===== config.mk =====
export PLATFORM = ihp-sg13g2
export DESIGN_NAME = apb_slave_regfile
export DESIGN_NICKNAME = d
export VERILOG_FILES = /design/src/rtl/apb_slave_regfile.sv
export SDC_FILE = /design/constraint.sdc
export NUM_CORES = 1
export LEC_CHECK = 0
export ABC_CLOCK_PERIOD_IN_PS = 1690
export BUFFER_PORTS_ARGS = -buffer_cell sg13g2_buf_2
export CORE_ASPECT_RATIO = 0.9
export CORE_MARGIN = 25
export CORE_UTILIZATION = 29
export CTS_BUF_LIST = sg13g2_buf_8
export CTS_CLUSTER_SIZE = 8
export DETAILED_ROUTE_END_ITERATION = 10
export PLACE_DENSITY = 0.55
export REMOVE_ABC_BUFFERS = 1
export SETUP_SLACK_MARGIN = 0.2
export SLEW_MARGIN = 5
export SYNTH_ARGS = -nofsm -noshare
export SYNTH_HDL_FRONTEND = slang
export SYNTH_SLANG_ARGS = --single-unit

===== constraint.sdc =====
create_clock -name hclk -period 1.69 [get_ports hclk]
set_input_delay 0.169 -clock hclk [delete_from_list [all_inputs] [get_ports hclk]]
set_output_delay 0.169 -clock hclk [all_outputs]
set_load 0.02 [all_outputs]

===== src/rtl/apb_slave_regfile.sv =====
// APB register file: six RW registers, a transfer counter and an ID word.
// Define APB_SLVERR_EN to flag RO writes and unmapped accesses on pslverr.
module apb_slave_regfile #(
  parameter int unsigned WAIT_STATES = 0,
  parameter logic [31:0] ID_VALUE    = 32'hA5B0_0001
) (
  input  logic        hclk,
  input  logic        hreset,
  input  logic        psel,
  input  logic        penable,
  input  logic        pwrite,
  input  logic [31:0] paddr,
  input  logic [31:0] pwdata,
  output logic [31:0] prdata,
  output logic        pready,
  output logic        pslverr
);

  typedef enum logic [1:0] {
    IDLE,
    SETUP,
    ACCESS
  } state_t;

  state_t      state;
  state_t      state_nxt;
  logic [3:0]  cnt;
  logic [3:0]  cnt_nxt;

  logic        wr_q;
  logic [5:0]  idx_q;
  logic [31:0] wdata_q;

  logic [31:0] regs [6];
  logic [31:0] xfer_cnt;

  logic        done;
  logic        rw_hit;
  logic        cnt_hit;
  logic        id_hit;
  logic        err;
  logic [31:0] rd_mux;
  logic        unused_ok;

  assign unused_ok = ^{paddr[31:8], paddr[1:0]};

  assign done    = (state == ACCESS) && (cnt == 4'd0);
  assign rw_hit  = (idx_q < 6'd6);
  assign cnt_hit = (idx_q == 6'd6);
  assign id_hit  = (idx_q == 6'd7);

  always_comb begin
    state_nxt = state;
    cnt_nxt   = cnt;
    unique case (state)
      IDLE: begin
        if (psel && !penable) state_nxt = SETUP;
      end
      SETUP: begin
        state_nxt = ACCESS;
        cnt_nxt   = 4'(WAIT_STATES);
      end
      ACCESS: begin
        if (cnt == 4'd0) begin
          if (psel && !penable) state_nxt = SETUP;
          else                  state_nxt = IDLE;
        end else if (!psel) begin
          state_nxt = IDLE;
        end else begin
          cnt_nxt = cnt - 4'd1;
        end
      end
      default: state_nxt = IDLE;
    endcase
  end

  always_comb begin
    rd_mux = '0;
    unique case (1'b1)
      rw_hit:  rd_mux = regs[idx_q[2:0]];
      cnt_hit: rd_mux = xfer_cnt;
      id_hit:  rd_mux = ID_VALUE;
      default: rd_mux = '0;
    endcase
  end

`ifdef APB_SLVERR_EN
  assign err = !(rw_hit || cnt_hit || id_hit) ||
               (wr_q && (cnt_hit || id_hit));
`else
  assign err = 1'b0;
`endif

  // Gating with hreset keeps outputs quiet even if reset lands mid-ACCESS.
  assign pready  = !hreset && done;
  assign prdata  = (pready && !wr_q) ? rd_mux : '0;
  assign pslverr = pready && err;

  always_ff @(posedge hclk) begin
    if (hreset) begin
      state    <= IDLE;
      cnt      <= '0;
      wr_q     <= 1'b0;
      idx_q    <= '0;
      wdata_q  <= '0;
      xfer_cnt <= '0;
      for (int i = 0; i < 6; i++) regs[i] <= '0;
    end else begin
      state <= state_nxt;
      cnt   <= cnt_nxt;
      if (state == SETUP) begin
        wr_q    <= pwrite;
        idx_q   <= paddr[7:2];
        wdata_q <= pwdata;
      end
      if (done) begin
        xfer_cnt <= xfer_cnt + 32'd1;
        if (wr_q && rw_hit) regs[idx_q[2:0]] <= wdata_q;
      end
    end
  end

endmodule


==> results.yml <==
yosys:
  synthMostInstantiatedCell: "nand2_1"
  synth_top_cell_area_share: 0.533
  synth_warnings: 3
  syn_inst: 1458
  synth_cell_types: 32
  synth.avg_cell_area_sq_um: 17.2
  yosys.area.top_type: "dfrbpq_1"
  syn_area_sq_um: 25000
  yosys-top-cells-area: "dfrbpq_1 (53%), nand2_1 (12%), o21ai_1 (9.0%)"
  ys_seq_area_frac: 0.533
  ys_ff_latch: 272
  synth_ff_type: "dfrbpq_1"
  synth_commonest_cells: "nand2_1 (406), dfrbpq_1 (272), o21ai_1 (248)"
timing:
  hold_viol_final: 0
  rsz0062_at_grt: "yes"
  relSlewSlack: 0.884
  fmax_mhz: 570
  setup_violations: 27
  fin_crit_ps: 1760
  hold_ws_ps: 41.7
  drv_fanout: 0
  worst_slew_pin_slew_ps: 290
  finalCritPeriodShare: 1.04
  finClkSkew_ps: 12.1
  fin_ws_ps: -65.1
  drv_slew: 0
  fin_setup_tns_ps: -705
placement:
  gp_congestion: 0.468
  port_buffers: 75
  placed_cell_area_sq_um: 28000
  dp_hpwl_microns: 45700
  dp_cells: 1846
  place_ws_ps: -58.6
clock_network:
  clockBufferDepth: 3
  clk_latency_ps: 300
  clock_sinks: 272
  path_clk_slew_ps: 30
  htree_levels: 3
  root_buffer: "buf_8"
  numCtsBuffers: 43
  cts_tree: "done"
floorplan:
  core_sq_um: 85300
  start_util: 0.293
  nWellTaps: 0
  ios: 103
  rows: 73
  dieWidth_microns: 360
  die-area_sq_um: 118000
  die_h_microns: 329
flow_run:
  cap_violations: 0
finish:
  utilization: 0.362
  final_cells: 1940
  fin_nets: 2005
  syn2layout_area_growth_pct: 23.4
  final_area_sq_um: 30900
  antenna_cells: 0
  drive_above_1_share: 0.151
min_path:
  hold_class: "in2reg"
worst_setup_path:
  startpoint_type: "flop"
  r2r_setup_slack_ps: 30
  crit_type: "reg2out"
  crit_fanout: 8
  cp.required_ps: 1520
  cp.arrival_ps: 1590
  crit_path_end_kind: "primary output"
power_and_ir_drop:
  p_total_mw: 13.0
  powerDensity_nw_per_um2: 421
  p_leak_nw: 3550
  ir_drop_mv: 10.3
grt:
  grt_max_degree: 9
  antenna_found_initial: 0
  grt_pass1_vias: 11600
  grt_use_total: 0.0649
  grt_pass1_wl_microns: 87600
  grt_overflow: 0
route:
  drt-vias-per-instance: 5.77
  wirelength_microns: 59900
  drt-pass1-iter-count: 5
  metal2_length_microns: 30400
  vias: 11200
  wl_metal4_microns: 1070
  metal3_length_microns: 28400
  drcViolationCount: 0
  wl_per_cell_microns: 30.9
  drtIter0Drc: 550
  ant_nets: 0
outcome:
  run_status: "complete, but fails checks"
  violations: "negative setup slack"
per-layer routing:
layer   GRT usage  share of wire  vias to the layer above
Metal5          0        0.00032                        -
Metal4          0          0.018                        2
Metal3      0.114           0.47                      160
Metal2      0.148           0.51                     5122
Metal1          -              -                     5914
path summary, 6_finish.rpt:
check | from | cells past startpoint | end
max reg2reg | cnt[2] | 11 | regs[1][11]
max | cnt[2] | 10 | prdata[14]
min | pwdata[20] | 3 | wdata_q[20]
min reg2reg | regs[1][10] | 2 | regs[1][10]
layout by cell type, fill, tap and decap left out, drive strengths merged, types with 26 or more instances in the layout:
cell    instances
mux2           33
a21oi          55
mux4           32
a22oi          32
dfrbpq        272
o21ai         248
tiehi         272
nand3          78
nand2         406
nor2           26
buf           375
layout make-up:
class / count / area, sq um
fill: 5434 / 54400
sequential: 272 / 13300
multi-input combinational: 1004 / 10000
timing repair buffer: 327 / 4280
tie: 273 / 1980
clock buffer: 49 / 1160
inverter: 15 / 90.7
sequential cells by signal, summed over array words and instances (netlist names), named ones only:
name,flops
regs,192
wdata_q,32
xfer_cnt,32
idx_q,6
cnt,4
state,2
wr_q,1
critical path: stages (launching register included):
cell      delay, ps
dfrbpq_2        190
nor3_2          120
nand4_1         120
buf_2           130
buf_8            90
nor3_2          110
buf_8           130
buf_16           90
nand2_2          70
o21ai_1          90
buf_2           140
cell families after synthesis:
group,synth area share
flip-flops,0.533
XOR/XNOR,0.00986
other,0.000580
buffers and inverters,0.0687
AND/OR/NAND/NOR,0.191
multiplexers,0.0727
AO/OA/AOI/OAI,0.125
power by group:
group	switching, mW	internal (mW)	total, mW
combinational	0.243	0.148	0.391
sequential	0.0388	8.75	8.79
clock	1.69	2.13	3.83
what timing repair did:
item	CTS	global route
pin swaps	40	77
endpoints found under the setup margin	216	243
hold buffers	1	0
hold endpoints to repair	1	0
gates cloned	0	0
gates resized for setup	121	47
setup buffers	28	16
Note: power is estimated with default switching activity, not from simulation.
